==> config.mk <==
export PLATFORM = ihp-sg13g2
export DESIGN_NAME = vector_mem_requester
export DESIGN_NICKNAME = d
export VERILOG_FILES = /design/src/rtl/vector_mem_pkg.sv /design/src/rtl/vmem_lane_counter.sv /design/src/rtl/vector_mem_requester.sv
export SDC_FILE = /design/constraint.sdc
export NUM_CORES = 1
export LEC_CHECK = 0
export ABC_CLOCK_PERIOD_IN_PS = 9500
export BUFFER_PORTS_ARGS = -buffer_cell sg13g2_buf_1
export CAP_MARGIN = 5
export CORE_UTILIZATION = 26
export CTS_BUF_LIST = sg13g2_buf_2 sg13g2_buf_4 sg13g2_buf_8
export DETAILED_ROUTE_END_ITERATION = 7
export GPL_TIMING_DRIVEN = 1
export RECOVER_POWER = 50
export SLEW_MARGIN = 20
export SYNTH_ARGS = -nofsm -noshare
export SYNTH_HDL_FRONTEND = slang
export SYNTH_SLANG_ARGS = --single-unit
==> constraint.sdc <==
create_clock -name CLK -period 9.5 [get_ports CLK]
set_input_delay 1.9 -clock CLK [delete_from_list [all_inputs] [get_ports CLK]]
set_output_delay 1.9 -clock CLK [all_outputs]
set_load 0.005 [all_outputs]
==> src/rtl/vector_mem_pkg.sv <==
// Shared types and defaults for the vector memory requester.
// Optional overflow checking is selected by VMEM_ADDR_OVF_CHECK_EN.
package vector_mem_pkg;

    localparam int VMEM_ADDR_W = 19;
    localparam int VMEM_LANES  = 4;
    localparam int VMEM_LANE_W = 8;

    typedef enum logic [1:0] {
        IDLE,
        ACCESS,
        DRAIN,
        DONE
    } vmem_state_t;

    function automatic logic [VMEM_LANE_W-1:0] lane_byte(
        input logic [31:0] vec,
        input logic [1:0]  k
    );
        return vec[k*VMEM_LANE_W +: VMEM_LANE_W];
    endfunction

endpackage

==> src/rtl/vmem_lane_counter.sv <==
// Two-bit lane index with synchronous clear/enable and a
// terminal-count flag on the last lane.
module vmem_lane_counter #(
    parameter int LAST = 3
) (
    input  logic       clk_i,
    input  logic       rst_i,
    input  logic       clr_i,
    input  logic       en_i,
    output logic [1:0] cnt_o,
    output logic       tc_o
);

    logic [1:0] cnt_q, cnt_d;

    always_comb begin
        cnt_d = cnt_q;
        if (clr_i) begin
            cnt_d = '0;
        end else if (en_i) begin
            cnt_d = cnt_q + 2'd1;
        end
    end

    always_ff @(posedge clk_i or posedge rst_i) begin
        if (rst_i) begin
            cnt_q <= '0;
        end else begin
            cnt_q <= cnt_d;
        end
    end

    assign cnt_o = cnt_q;
    assign tc_o  = (cnt_q == 2'(LAST));

endmodule

==> src/rtl/vector_mem_requester.sv <==
// Serialises a 4-lane byte vector load/store into single-byte accesses.
// Define VMEM_ADDR_OVF_CHECK_EN to suppress overflowing lanes and add ERR.
module vector_mem_requester
    import vector_mem_pkg::*;
#(
    parameter int ADDR_W = VMEM_ADDR_W,
    parameter int LANES  = VMEM_LANES,
    parameter int LANE_W = VMEM_LANE_W
) (
    input  logic              CLK,
    input  logic              RST,
    input  logic              REQ_VALID,
    output logic              REQ_READY,
    input  logic              REQ_WE,
    input  logic [31:0]       BA,
    input  logic [31:0]       VO,
    input  logic [31:0]       WD,
    output logic              STALL,
    output logic              RSP_VALID,
    output logic [31:0]       RD,
    output logic [ADDR_W-1:0] M_ADDR,
    output logic [LANE_W-1:0] M_WD,
    output logic              M_WE,
    output logic              M_RE,
    input  logic [LANE_W-1:0] M_RD
`ifdef VMEM_ADDR_OVF_CHECK_EN
    ,
    output logic              ERR
`endif
);

    vmem_state_t state_q, state_d;

    logic              we_q;
    logic [ADDR_W-1:0] ba_q;
    logic [31:0]       vo_q;
    logic [31:0]       wd_q;
    logic [31:0]       asm_q, asm_d;
    logic [31:0]       rd_q;
    logic              pend_q;
    logic [1:0]        pend_lane_q;

    logic        cnt_clr;
    logic        cnt_en;
    logic [1:0]  lane;
    logic        last_lane;
    logic        accept;
    logic        in_acc;
    logic        lane_ok;
    logic [ADDR_W:0] sum;

    logic unused_ba;
    assign unused_ba = ^BA[31:ADDR_W];

    vmem_lane_counter #(
        .LAST(LANES - 1)
    ) u_cnt (
        .clk_i(CLK),
        .rst_i(RST),
        .clr_i(cnt_clr),
        .en_i (cnt_en),
        .cnt_o(lane),
        .tc_o (last_lane)
    );

    assign accept = REQ_VALID && (state_q == IDLE || state_q == DONE);
    assign in_acc = (state_q == ACCESS);

    // One extra bit keeps the carry so overflow can be detected.
    assign sum = {1'b0, ba_q}
               + {{(ADDR_W+1-LANE_W){1'b0}}, lane_byte(vo_q, lane)};

`ifdef VMEM_ADDR_OVF_CHECK_EN
    logic ovf_acc_q;
    logic err_q;

    assign lane_ok = !sum[ADDR_W];
    assign ERR     = err_q;

    always_ff @(posedge CLK or posedge RST) begin
        if (RST) begin
            ovf_acc_q <= 1'b0;
            err_q     <= 1'b0;
        end else begin
            if (accept) begin
                ovf_acc_q <= 1'b0;
                err_q     <= 1'b0;
            end else if (in_acc && sum[ADDR_W]) begin
                ovf_acc_q <= 1'b1;
            end
            if (state_q == DRAIN) begin
                err_q <= ovf_acc_q;
            end
        end
    end
`else
    logic unused_carry;
    assign unused_carry = sum[ADDR_W];
    assign lane_ok      = 1'b1;
`endif

    always_comb begin
        state_d = state_q;
        cnt_clr = 1'b0;
        cnt_en  = 1'b0;
        unique case (state_q)
            IDLE: begin
                if (REQ_VALID) begin
                    state_d = ACCESS;
                    cnt_clr = 1'b1;
                end
            end
            ACCESS: begin
                cnt_en = 1'b1;
                if (last_lane) begin
                    state_d = DRAIN;
                end
            end
            DRAIN: begin
                state_d = DONE;
            end
            DONE: begin
                if (REQ_VALID) begin
                    state_d = ACCESS;
                    cnt_clr = 1'b1;
                end else begin
                    state_d = IDLE;
                end
            end
            default: begin
                state_d = IDLE;
            end
        endcase
    end

    // Read data trails its strobe by one cycle; drop it into its lane slot.
    always_comb begin
        asm_d = asm_q;
        if (accept) begin
            asm_d = '0;
        end else if (pend_q) begin
            asm_d[pend_lane_q*LANE_W +: LANE_W] = M_RD;
        end
    end

    always_ff @(posedge CLK or posedge RST) begin
        if (RST) begin
            state_q     <= IDLE;
            we_q        <= 1'b0;
            ba_q        <= '0;
            vo_q        <= '0;
            wd_q        <= '0;
            asm_q       <= '0;
            rd_q        <= '0;
            pend_q      <= 1'b0;
            pend_lane_q <= '0;
        end else begin
            state_q     <= state_d;
            asm_q       <= asm_d;
            pend_q      <= M_RE;
            pend_lane_q <= lane;
            if (accept) begin
                we_q <= REQ_WE;
                ba_q <= BA[ADDR_W-1:0];
                vo_q <= VO;
                wd_q <= WD;
            end
            if (state_q == DRAIN && !we_q) begin
                rd_q <= asm_d;
            end
        end
    end

    assign REQ_READY = (state_q == IDLE) || (state_q == DONE);
    assign STALL     = (REQ_VALID && REQ_READY)
                     || (state_q == ACCESS) || (state_q == DRAIN);
    assign RSP_VALID = (state_q == DONE);
    assign RD        = rd_q;
    assign M_ADDR    = in_acc ? sum[ADDR_W-1:0] : '0;
    assign M_WE      = in_acc && we_q && lane_ok;
    assign M_RE      = in_acc && !we_q && lane_ok;
    assign M_WD      = (in_acc && we_q) ? lane_byte(wd_q, lane) : '0;

endmodule

==> impl_metrics.csv, run 1 <==
group,metric,value,unit
floorplanning,initial_utilization,26.4,%
yosys,yosysWarnings,1,
sta,clock_skew,0.00444,ns
yosys,synth_commonest_cells,"155 x dfrbpq_1, 125 x mux2_1, 41 x nand2_1",
flow_run,maxCapViolCount,0,
drt,dr.pass1.iters,4,
clock_network,clk_path_buf_depth,3,
critical_path,cp.arrival,2.88,ns
clock_network,h-tree-depth,5,
yosys,netlist_area,12800,um2
critical_path,cpPeakStageDelay,0.38,ns
sta,setup_viol_count_final,0,
yosys,avgSynthCellArea,23.1,um2
sta,setup_tns,0,ns
placed_design,routabilityCongestion,0.514,
critical_path,crit_chain,"buf_1 -> buf_1 -> mux4_1 -> and2_1 -> a21oi_1 -> a21oi_2 -> a221oi_1 -> nor3_2 -> nand3_1 -> mux2_1 -> buf_1",
yosys,ys_ff_latch,155,
yosys,synth_flop_cell,"dfrbpq_1",
floorplanning,tap_cells,0,
clock_network,clk_pin_slew,0.03,ns
clock_network,clk_latency,0.30,ns
critical_path,endpoint_kind,"output port",
clock_network,hold_buffers,0,
critical_path,critPathBufInv,3,
pwr,leakage,2170,nW
layout,regArea,7590,um2
critical_path,slowest_stage,"a221oi_1",
critical_path,worstSetupStartpointType,"register",
clock_network,root_buffer,"buf_8",
sta,max_freq,209,MHz
sta,rsz0062_at_grt,"false",
critical_path,required,7.60,ns
critical_path,path_delay_family,"buffers and inverters",
clock_network,cts-resized-gates,0,
drt,wl,26900,um
placed_design,hpwl,21300,um
worst_hold_path,min_path_type,"register to register",
drt,vias,4848,
floorplanning,ios,172,
floorplanning,die_x,257,um
yosys,yosysSeqAreaShare,59.2,%
yosys,synth_top_area_share,59.2,%
drt,antenna_left,0,
drt,avgRoutedWirePerCell,34.0,um
clock_network,cts_tree,"done",
floorplanning,die_h,257,um
drt,drc,0,
layout,finalInstanceArea,15300,um2
placed_design,dpl_cell_area,14100,um2
sta,maxSlewHeadroom,78.2,%
sta,fin_crit,4.78,ns
sta,hold_viol_final,0,
yosys,syn_inst,555,
sta,worstMarginPinSlew,0.547,ns
layout,fillers,3162,
global_routing,track_usage,5.45,%
layout,finalNetCount,897,
layout,layout-drive-gt1-share,6.57,%
run_status,violations,"fanout limit",
critical_path,critical_path_class,"register to output port",
yosys,ys_types,27,
yosys,synth_area_leaders,"dfrbpq_1 59%, mux2_1 18%, mux4_1 4.8%, nand2_1 2.3%, and2_1 2.2%",
layout,syn2layout_area_growth,19.2,%
sta,fin_crit_sh,50.3,%
clock_network,numCtsBuffers,49,
floorplanning,core_region_area,48600,um2
yosys,syn_nets,663,
run_status,outcome,"complete, but fails checks",
floorplanning,rows,58,
drt,via_per_inst,6.12,
critical_path,crit_path_frequent_cell,"buf_1",
clock_network,clock-sinks,155,
yosys,synth_top_area_cell,"dfrbpq_1",
drt,drt_iter0_markers,186,
clock_network,cts_setup_buffers,0,
layout,multi_input_area,4880,um2
yosys,yosysMostFrequentCell,"dfrbpq_1",
pwr,vdd_ir_drop_max,0.00158,V
global_routing,first_global_vias,5342,
global_routing,grt_max_degree,17,
floorplanning,dieArea,66100,um2
sta,drv_slew,0,
critical_path,crit_fanout,8,
global_routing,grt_overflow_total,0,
pwr,power_density,192,nW/um2
layout,diodes,0,
global_routing,antenna_found_initial,0,
placed_design,io_buffers,158,
sta,drv_fanout,1,
global_routing,grt_pass1_wl,39900,um
[sequential cells by signal (all words and copies together), names as in the netlist]
| register | flops |
|---|---|
| pend_q | 1 |
| asm_q | 32 |
| we_q | 1 |
| ba_q | 19 |
| state_q | 2 |
| pend_lane_q | 2 |
| wd_q | 32 |
| RD | 32 |
| vo_q | 32 |
| u_cnt.cnt_o | 2 |
[where the power goes]
group / total [W] / switching [W] / internal, W
clock network: 0.000586 / 0.000206 / 0.000379
logic: 0.000918 / 0.000422 / 0.000496
registers: 0.00143 / 0.000112 / 0.00132
[metal layers]
| metal | up-vias | GRT usage, % | wire length (um) |
|---|---|---|---|
| Metal1 | 2537 | - | - |
| Metal2 | 2275 | 13.1 | 14500 |
| Metal3 | 36 | 9.04 | 12300 |
| Metal4 | 0 | 0 | 141 |
| Metal5 | - | 0 | 0 |
[path summary, 6_finish.rpt]
path | startpoint | endpoint | slack (ns) | depth (start not counted)
setup / recovery | u_cnt.cnt_o[0]$_DFFE_PP0P_ | M_ADDR[18] | 4.72 | 11
hold / removal | u_cnt.cnt_o[0]$_DFFE_PP0P_ | pend_lane_q[0]$_DFF_PP0_ | 0.30 | 0
setup reg to reg | state_q[1]$_DFFE_PP0P_ | wd_q[23]$_DFFE_PP0P_ | 7.57 | 8
hold reg to reg | u_cnt.cnt_o[0]$_DFFE_PP0P_ | pend_lane_q[0]$_DFF_PP0_ | 0.30 | 0
max in group asynchronous | RST | ba_q[9]$_DFFE_PP0P_ | 6.31 | 7
min in group asynchronous | RST | RD[23]$_DFFE_PP0P_ | 1.92 | 2
[layout make-up]
| cell class | count | share of cell area [%] |
|---|---|---|
| clock buffer | 49 | 7.56 |
| clock inverter | 5 | 0.178 |
| inverter | 13 | 0.463 |
| multi-input combinational | 355 | 31.9 |
| sequential | 155 | 49.7 |
| timing repair buffer | 215 | 10.2 |
[stage by stage]
stage | worst slack (ns) | utilization (%) | hold slack [ns] | power [W] | cells
after CTS | 4.65 | 31.4 | 0.307 | 0.00297 | 792
after global placement | 5.01 | 29.0 | 0.293 | 0.00236 | 738
after floorplan | 4.75 | - | 0.195 | 0.00209 | 555
final | 4.72 | 31.4 | 0.302 | 0.00294 | 792
after detailed placement | 5.00 | 29.0 | 0.301 | 0.00238 | 738
after global routing | 4.45 | 31.4 | 0.321 | 0.00311 | 792
[logic make-up (layout without fill, tap and decap cells)]
kind of cell | after synthesis | in the layout | synth area share (%)
DFF | 155 | 155 | 59.2
and+or+nand+nor | 144 | 144 | 9.37
muxes | 141 | 141 | 22.4
AOI/OAI and AO/OA | 48 | 48 | 3.72
buffers and inverters | 45 | 282 | 2.77
xor gates and xnor gates | 22 | 22 | 2.49
[cells in the final DEF (no fill, tap or decap), types with 4 or more instances in the layout]
| cell | synthesis | final |
|---|---|---|
| and2_1 | 31 | 31 |
| dfrbpq_1 | 155 | 155 |
| or2_1 | 6 | 6 |
| nand2_1 | 41 | 41 |
| a21oi_1 | 25 | 25 |
| nand3_1 | 10 | 10 |
| a21o_1 | 7 | 7 |
| mux4_1 | 16 | 16 |
| buf_8 | 0 | 49 |
| nor2_1 | 25 | 25 |
| nor3_1 | 6 | 6 |
| nor2b_1 | 9 | 9 |
| nand2b_1 | 12 | 12 |
| o21ai_1 | 13 | 13 |
| mux2_1 | 125 | 125 |
| xnor2_1 | 18 | 18 |
| buf_1 | 29 | 215 |
| inv_1 | 13 | 18 |
| xor2_1 | 4 | 4 |
(Power assumes the default switching activity.)
==> run 2, diff against run 1 <==
Settings changed: ABC_CLOCK_PERIOD_IN_PS 9500 to 4000.
Clock period 9.5 ns to 4 ns, I/O delays scaled along.
==> run 2 against run 1 <==
The run still ends with fanout limit unresolved. Count of clock-buffer cells in the layout stayed put. Routed wire length grew 0.78%. Via count shrank 2.6%. Hold slack gained 0.0051 ns. Global-route usage is 0.076 points higher. Final area hardly changed. Largest cell class unchanged.
==> impl_metrics.csv, run 2 (synthesis results as in run 1) <==
group,metric,value,unit
run_status,outcome,"complete, but fails checks",
run_status,violations,"fanout limit",
sta,setup_ws,0.492,ns
global_routing,grt_pass1_wl,40300,um
floorplanning,ios,172,
clock_network,root_buffer,"buf_8",
sta,setup_tns,0,ns
global_routing,track_usage,5.53,%
critical_path,required,3.20,ns
sta,drv_slew,0,
clock_network,clk_pin_slew,0.03,ns
layout,final_common_cell,"buf_1",
placed_design,placed_cells,736,
layout,final_cell_mix,"213 x buf_1, 155 x dfrbpq_1, 125 x mux2_1, 49 x buf_8, 41 x nand2_1",
sta,setup_viol_count_final,0,
critical_path,endpoint_kind,"output port",
drt,drt_iter0_markers,153,
sta,fin_crit_sh,87.7,%
drt,vias,4723,
drt,wl_metal3,12500,um
critical_path,critical_path_class,"register to output port",
floorplanning,rows,58,
placed_design,io_buffers,158,
critical_path,worstSetupStartpointType,"register",
clock_network,clk_latency,0.31,ns
layout,finalNetCount,895,
drt,avgRoutedWirePerCell,34.3,um
critical_path,slowest_stage,"dfrbpq_1",
critical_path,crit_chain,"buf_1 -> mux4_1 -> a21oi_1 -> a21oi_2 -> a221oi_1 -> nor3_2 -> nand3_1 -> mux2_1 -> buf_1",
critical_path,crit_fanout,8,
worst_hold_path,min_path_type,"register to register",
floorplanning,core_region_area,48600,um2
clock_network,cts-resized-gates,0,
drt,via_per_inst,5.98,
clock_network,clock-sinks,155,
floorplanning,dieArea,66100,um2
clock_network,cts_tree,"done",
sta,clock_skew,0.00838,ns
floorplanning,die_x,257,um
critical_path,crit_path_frequent_cell,"buf_1",
global_routing,grt_overflow_total,0,
sta,rsz0062_at_grt,"false",
layout,layout-drive-gt1-share,6.58,%
floorplanning,tap_cells,0,
placed_design,routabilityCongestion,0.522,
critical_path,cp.arrival,2.71,ns
sta,hold_viol_final,0,
drt,wl_metal4,125,um
sta,fin_crit,3.51,ns
layout,diodes,0,
global_routing,grt_max_degree,17,
flow_run,maxCapViolCount,0,
layout,instances_no_fill,790,
sta,worstMarginPinSlew,0.507,ns
clock_network,h-tree-depth,5,
clock_network,numCtsBuffers,49,
pwr,leakage,2170,nW
drt,drt-metal2-wl,14500,um
drt,dr.pass1.iters,4,
drt,wl,27100,um
placed_design,pre_cts_ws,0.815,ns
drt,drc,0,
global_routing,first_global_vias,5401,
critical_path,cpPeakStageDelay,0.42,ns
global_routing,antenna_found_initial,0,
sta,max_freq,285,MHz
drt,antenna_left,0,
pwr,vdd_ir_drop_max,0.00325,V
sta,drv_fanout,1,
floorplanning,die_h,257,um
layout,syn2layout_area_growth,19.1,%
sta,maxSlewHeadroom,79.8,%
clock_network,clk_path_buf_depth,3,
clock_network,cts_setup_buffers,0,
floorplanning,initial_utilization,26.4,%
clock_network,hold_buffers,0,
placed_design,hpwl,21300,um
pwr,power_density,456,nW/um2
-- run 2: cell count changes in the layout (fill, tap and decap cells not counted) --
cell   delta
buf_1     -2
-- run 2: routing by layer --
layer   track usage, %  vias to the layer above  share of wire (%)
Metal1               -                     2531                  -
Metal3            9.26                       29                 46
Metal4               0                        2               0.46
Metal2            13.2                     2161                 53
Metal5               0                        -              0.011
-- run 2: worst paths after layout --
path	from	to	slack [ns]	depth (start not counted)
setup / recovery	u_cnt.cnt_o[0]$_DFFE_PP0P_	M_ADDR[18]	0.49	9
hold / removal	asm_q[2]$_DFF_PP0_	asm_q[2]$_DFF_PP0_	0.31	2
hold reg to reg	asm_q[2]$_DFF_PP0_	asm_q[2]$_DFF_PP0_	0.31	2
setup reg to reg	state_q[1]$_DFFE_PP0P_	vo_q[17]$_DFFE_PP0P_	2.35	7
max in group asynchronous	RST	vo_q[30]$_DFFE_PP0P_	2.16	6
min in group asynchronous	RST	wd_q[1]$_DFFE_PP0P_	0.88	2
-- run 2: worst max-delay path: cells and delay by family, from the launching register on --
kind                   cells  cell delay [ns]
flip-flops                 1             0.42
buffers and inverters      2             0.44
multiplexers               2             0.52
AO/OA/AOI/OAI              3             0.69
AND/OR/NAND/NOR            2             0.33
-- run 2: final cells by class --
type | count | area [um2]
Fill cell | 3139 | 33400
Clock inverter | 5 | 27.2
Multi-Input combinational cell | 355 | 4880
Clock buffer | 49 | 1160
Inverter | 13 | 70.8
Sequential cell | 155 | 7590
Timing Repair Buffer | 213 | 1550
-- run 2: through the flow --
stage                     util (%)  instance area [um2]  total power, W  hold WS, ns
after floorplan                  -                12800         0.00497        0.195
after global placement        29.0                14100         0.00561        0.294
after detailed placement      29.0                14100         0.00564        0.300
after CTS                     31.4                15300         0.00705        0.307
after global routing          31.4                15300         0.00739        0.325
final                         31.4                15300         0.00696        0.307
-- run 2: report_power, final --
| group | switching (W) | total (W) | internal (W) |
|---|---|---|---|
| clock | 0.000487 | 0.00139 | 0.000899 |
| sequential | 0.000272 | 0.00341 | 0.00314 |
| combinational | 0.000985 | 0.00216 | 0.00118 |
==> run 3, diff against run 2 <==
Settings changed: PLACE_DENSITY_LB_ADDON set to 0.05, REMOVE_ABC_BUFFERS set to 1.
==> run 3 against run 2 <==
The run still ends with fanout limit unresolved. Sequential cell count unchanged. Power increased by 0.71%. Final cell count unchanged. Hold slack about the same. Via count increased by 1.0%. Combinational power increased by 2%. Die area unchanged. Register-to-register slack got worse by 0.25 ns. Sequential share of layout area about the same. Global-route usage increased by 0.29 points. Sequential power about the same. Largest cell class unchanged. Highest routed layer is now Metal4.
==> impl_metrics.csv, run 3 (synthesis results as in run 1) <==
group,metric,value,unit
run_status,outcome,"complete, but fails checks",
run_status,violations,"fanout limit",
drt,maxUsedRoutingLayer,"Metal4",
sta,max_freq,302,MHz
drt,avgRoutedWirePerCell,36.1,um
placed_design,io_buffers,158,
floorplanning,ios,172,
critical_path,cp.arrival,2.51,ns
layout,multi_input_area,4880,um2
pwr,leakage,2160,nW
layout,layout-drive-gt1-share,6.71,%
worst_hold_path,min_path_type,"register to register",
layout,syn2layout_area_growth,19.1,%
placed_design,pre_cts_ws,0.940,ns
floorplanning,die_x,257,um
clock_network,h-tree-depth,5,
layout,regArea,7590,um2
pwr,power.switching,0.00179,W
critical_path,crit_fanout,8,
sta,setup_viol_count_final,0,
sta,setup_tns,0,ns
pwr,comb_power_share,31.5,%
layout,final_common_cell,"buf_1",
pwr,power_density,459,nW/um2
sta,hold_viol_final,0,
layout,final_cell_mix,"212 x buf_1, 155 x dfrbpq_1, 125 x mux2_1, 49 x buf_8, 41 x nand2_1",
global_routing,first_global_vias,5564,
global_routing,track_usage,5.82,%
critical_path,required,3.20,ns
drt,antenna_left,0,
floorplanning,core_region_area,48600,um2
floorplanning,die_h,257,um
global_routing,grt_overflow_total,0,
sta,fin_crit,3.31,ns
sta,clock_skew,0.00315,ns
drt,drc,0,
global_routing,grt_max_degree,17,
sta,worstMarginPinSlew,0.715,ns
drt,wl,28500,um
drt,dr.pass1.iters,4,
layout,finalNetCount,895,
pwr,power.total,0.00701,W
floorplanning,dieArea,66100,um2
sta,maxSlewHeadroom,71.5,%
floorplanning,initial_utilization,26.4,%
drt,vias,4770,
layout,diodes,0,
sta,drv_slew,0,
floorplanning,tap_cells,0,
drt,drt-metal2-wl,14400,um
clock_network,cts_tree,"done",
pwr,seqPwrFrac,48.5,%
placed_design,dpl_cell_area,14100,um2
global_routing,antenna_found_initial,0,
clock_network,clk_path_buf_depth,3,
critical_path,worstSetupStartpointType,"register",
layout,fillers,3194,
layout,finalInstanceArea,15300,um2
sta,rsz0062_at_grt,"false",
clock_network,clk_latency,0.30,ns
pwr,power.internal,0.00522,W
placed_design,routabilityCongestion,0.502,
flow_run,maxCapViolCount,0,
sta,whs,0.306,ns
drt,wl_metal4,62,um
clock_network,clock-sinks,155,
drt,drt_iter0_markers,112,
clock_network,cts-resized-gates,0,
pwr,vdd_ir_drop_max,0.00288,V
critical_path,critical_path_class,"register to output port",
global_routing,grt_pass1_wl,42700,um
pwr,power_frac_clock,19.9,%
drt,wl_metal3,14100,um
critical_path,endpoint_kind,"output port",
pwr,sw_frac_of_total,25.6,%
sta,drv_fanout,1,
floorplanning,rows,58,
clock_network,root_buffer,"buf_8",
sta,fin_crit_sh,82.7,%
clock_network,hold_buffers,0,
clock_network,cts_setup_buffers,0,
clock_network,numCtsBuffers,49,
clock_network,clk_pin_slew,0.03,ns
placed_design,hpwl,21500,um
sta,setup_ws,0.692,ns
drt,via_per_inst,6.04,
-- run 3: critical path: stages (launching register included) --
cell and delay [ns]:
dfrbpq_1 0.34, buf_1 0.24, mux4_1 0.34, a21oi_1 0.16, a21oi_2 0.11, a221oi_1 0.41, nor3_2 0.23, nand3_1 0.11
mux2_1 0.19, buf_1 0.08
-- run 3: final timing paths --
kind / start / end / slack [ns] / cells after the start
worst max-delay path: u_cnt.cnt_o[0]$_DFFE_PP0P_ / M_ADDR[18] / 0.69 / 9
worst min-delay path: asm_q[7]$_DFF_PP0_ / asm_q[7]$_DFF_PP0_ / 0.31 / 2
worst max register to register: state_q[1]$_DFFE_PP0P_ / wd_q[22]$_DFFE_PP0P_ / 2.10 / 7
worst min register to register: asm_q[7]$_DFF_PP0_ / asm_q[7]$_DFF_PP0_ / 0.31 / 2
max in group asynchronous: RST / ba_q[16]$_DFFE_PP0P_ / 2.09 / 6
min in group asynchronous: RST / wd_q[2]$_DFFE_PP0P_ / 0.89 / 2
-- run 3: area by class of cell --
cell class / instances / share of cell area [%]
sequential: 155 / 49.7
clock inverter: 5 / 0.178
clock buffer: 49 / 7.57
inverter: 13 / 0.463
multi-input combinational: 355 / 31.9
timing repair buffer: 213 / 10.1
-- run 3: stage by stage --
stage          std cells  util (%)
2_1_floorplan        523         -
3_3_place_gp         736      29.0
3_5_place_dp         736      29.0
4_1_cts              790      31.4
5_1_grt              790      31.4
6_report             790      31.4
-- run 3: per-layer routing --
layer	vias to the layer above	track usage (%)
Metal4	0	0
Metal1	2517	-
Metal2	2235	13.2
Metal3	18	10.3
Metal5	-	0
-- run 3: power groups by stage --
stage	sequential [W]	combinational [W]	clock, W
after global routing	0.00347	0.00248	0.00151
after CTS	0.00341	0.00228	0.00143
after detailed placement	0.00343	0.00226	0
after floorplan	0.00339	0.00159	0
after global placement	0.00342	0.00225	0
final	0.00340	0.00221	0.00140
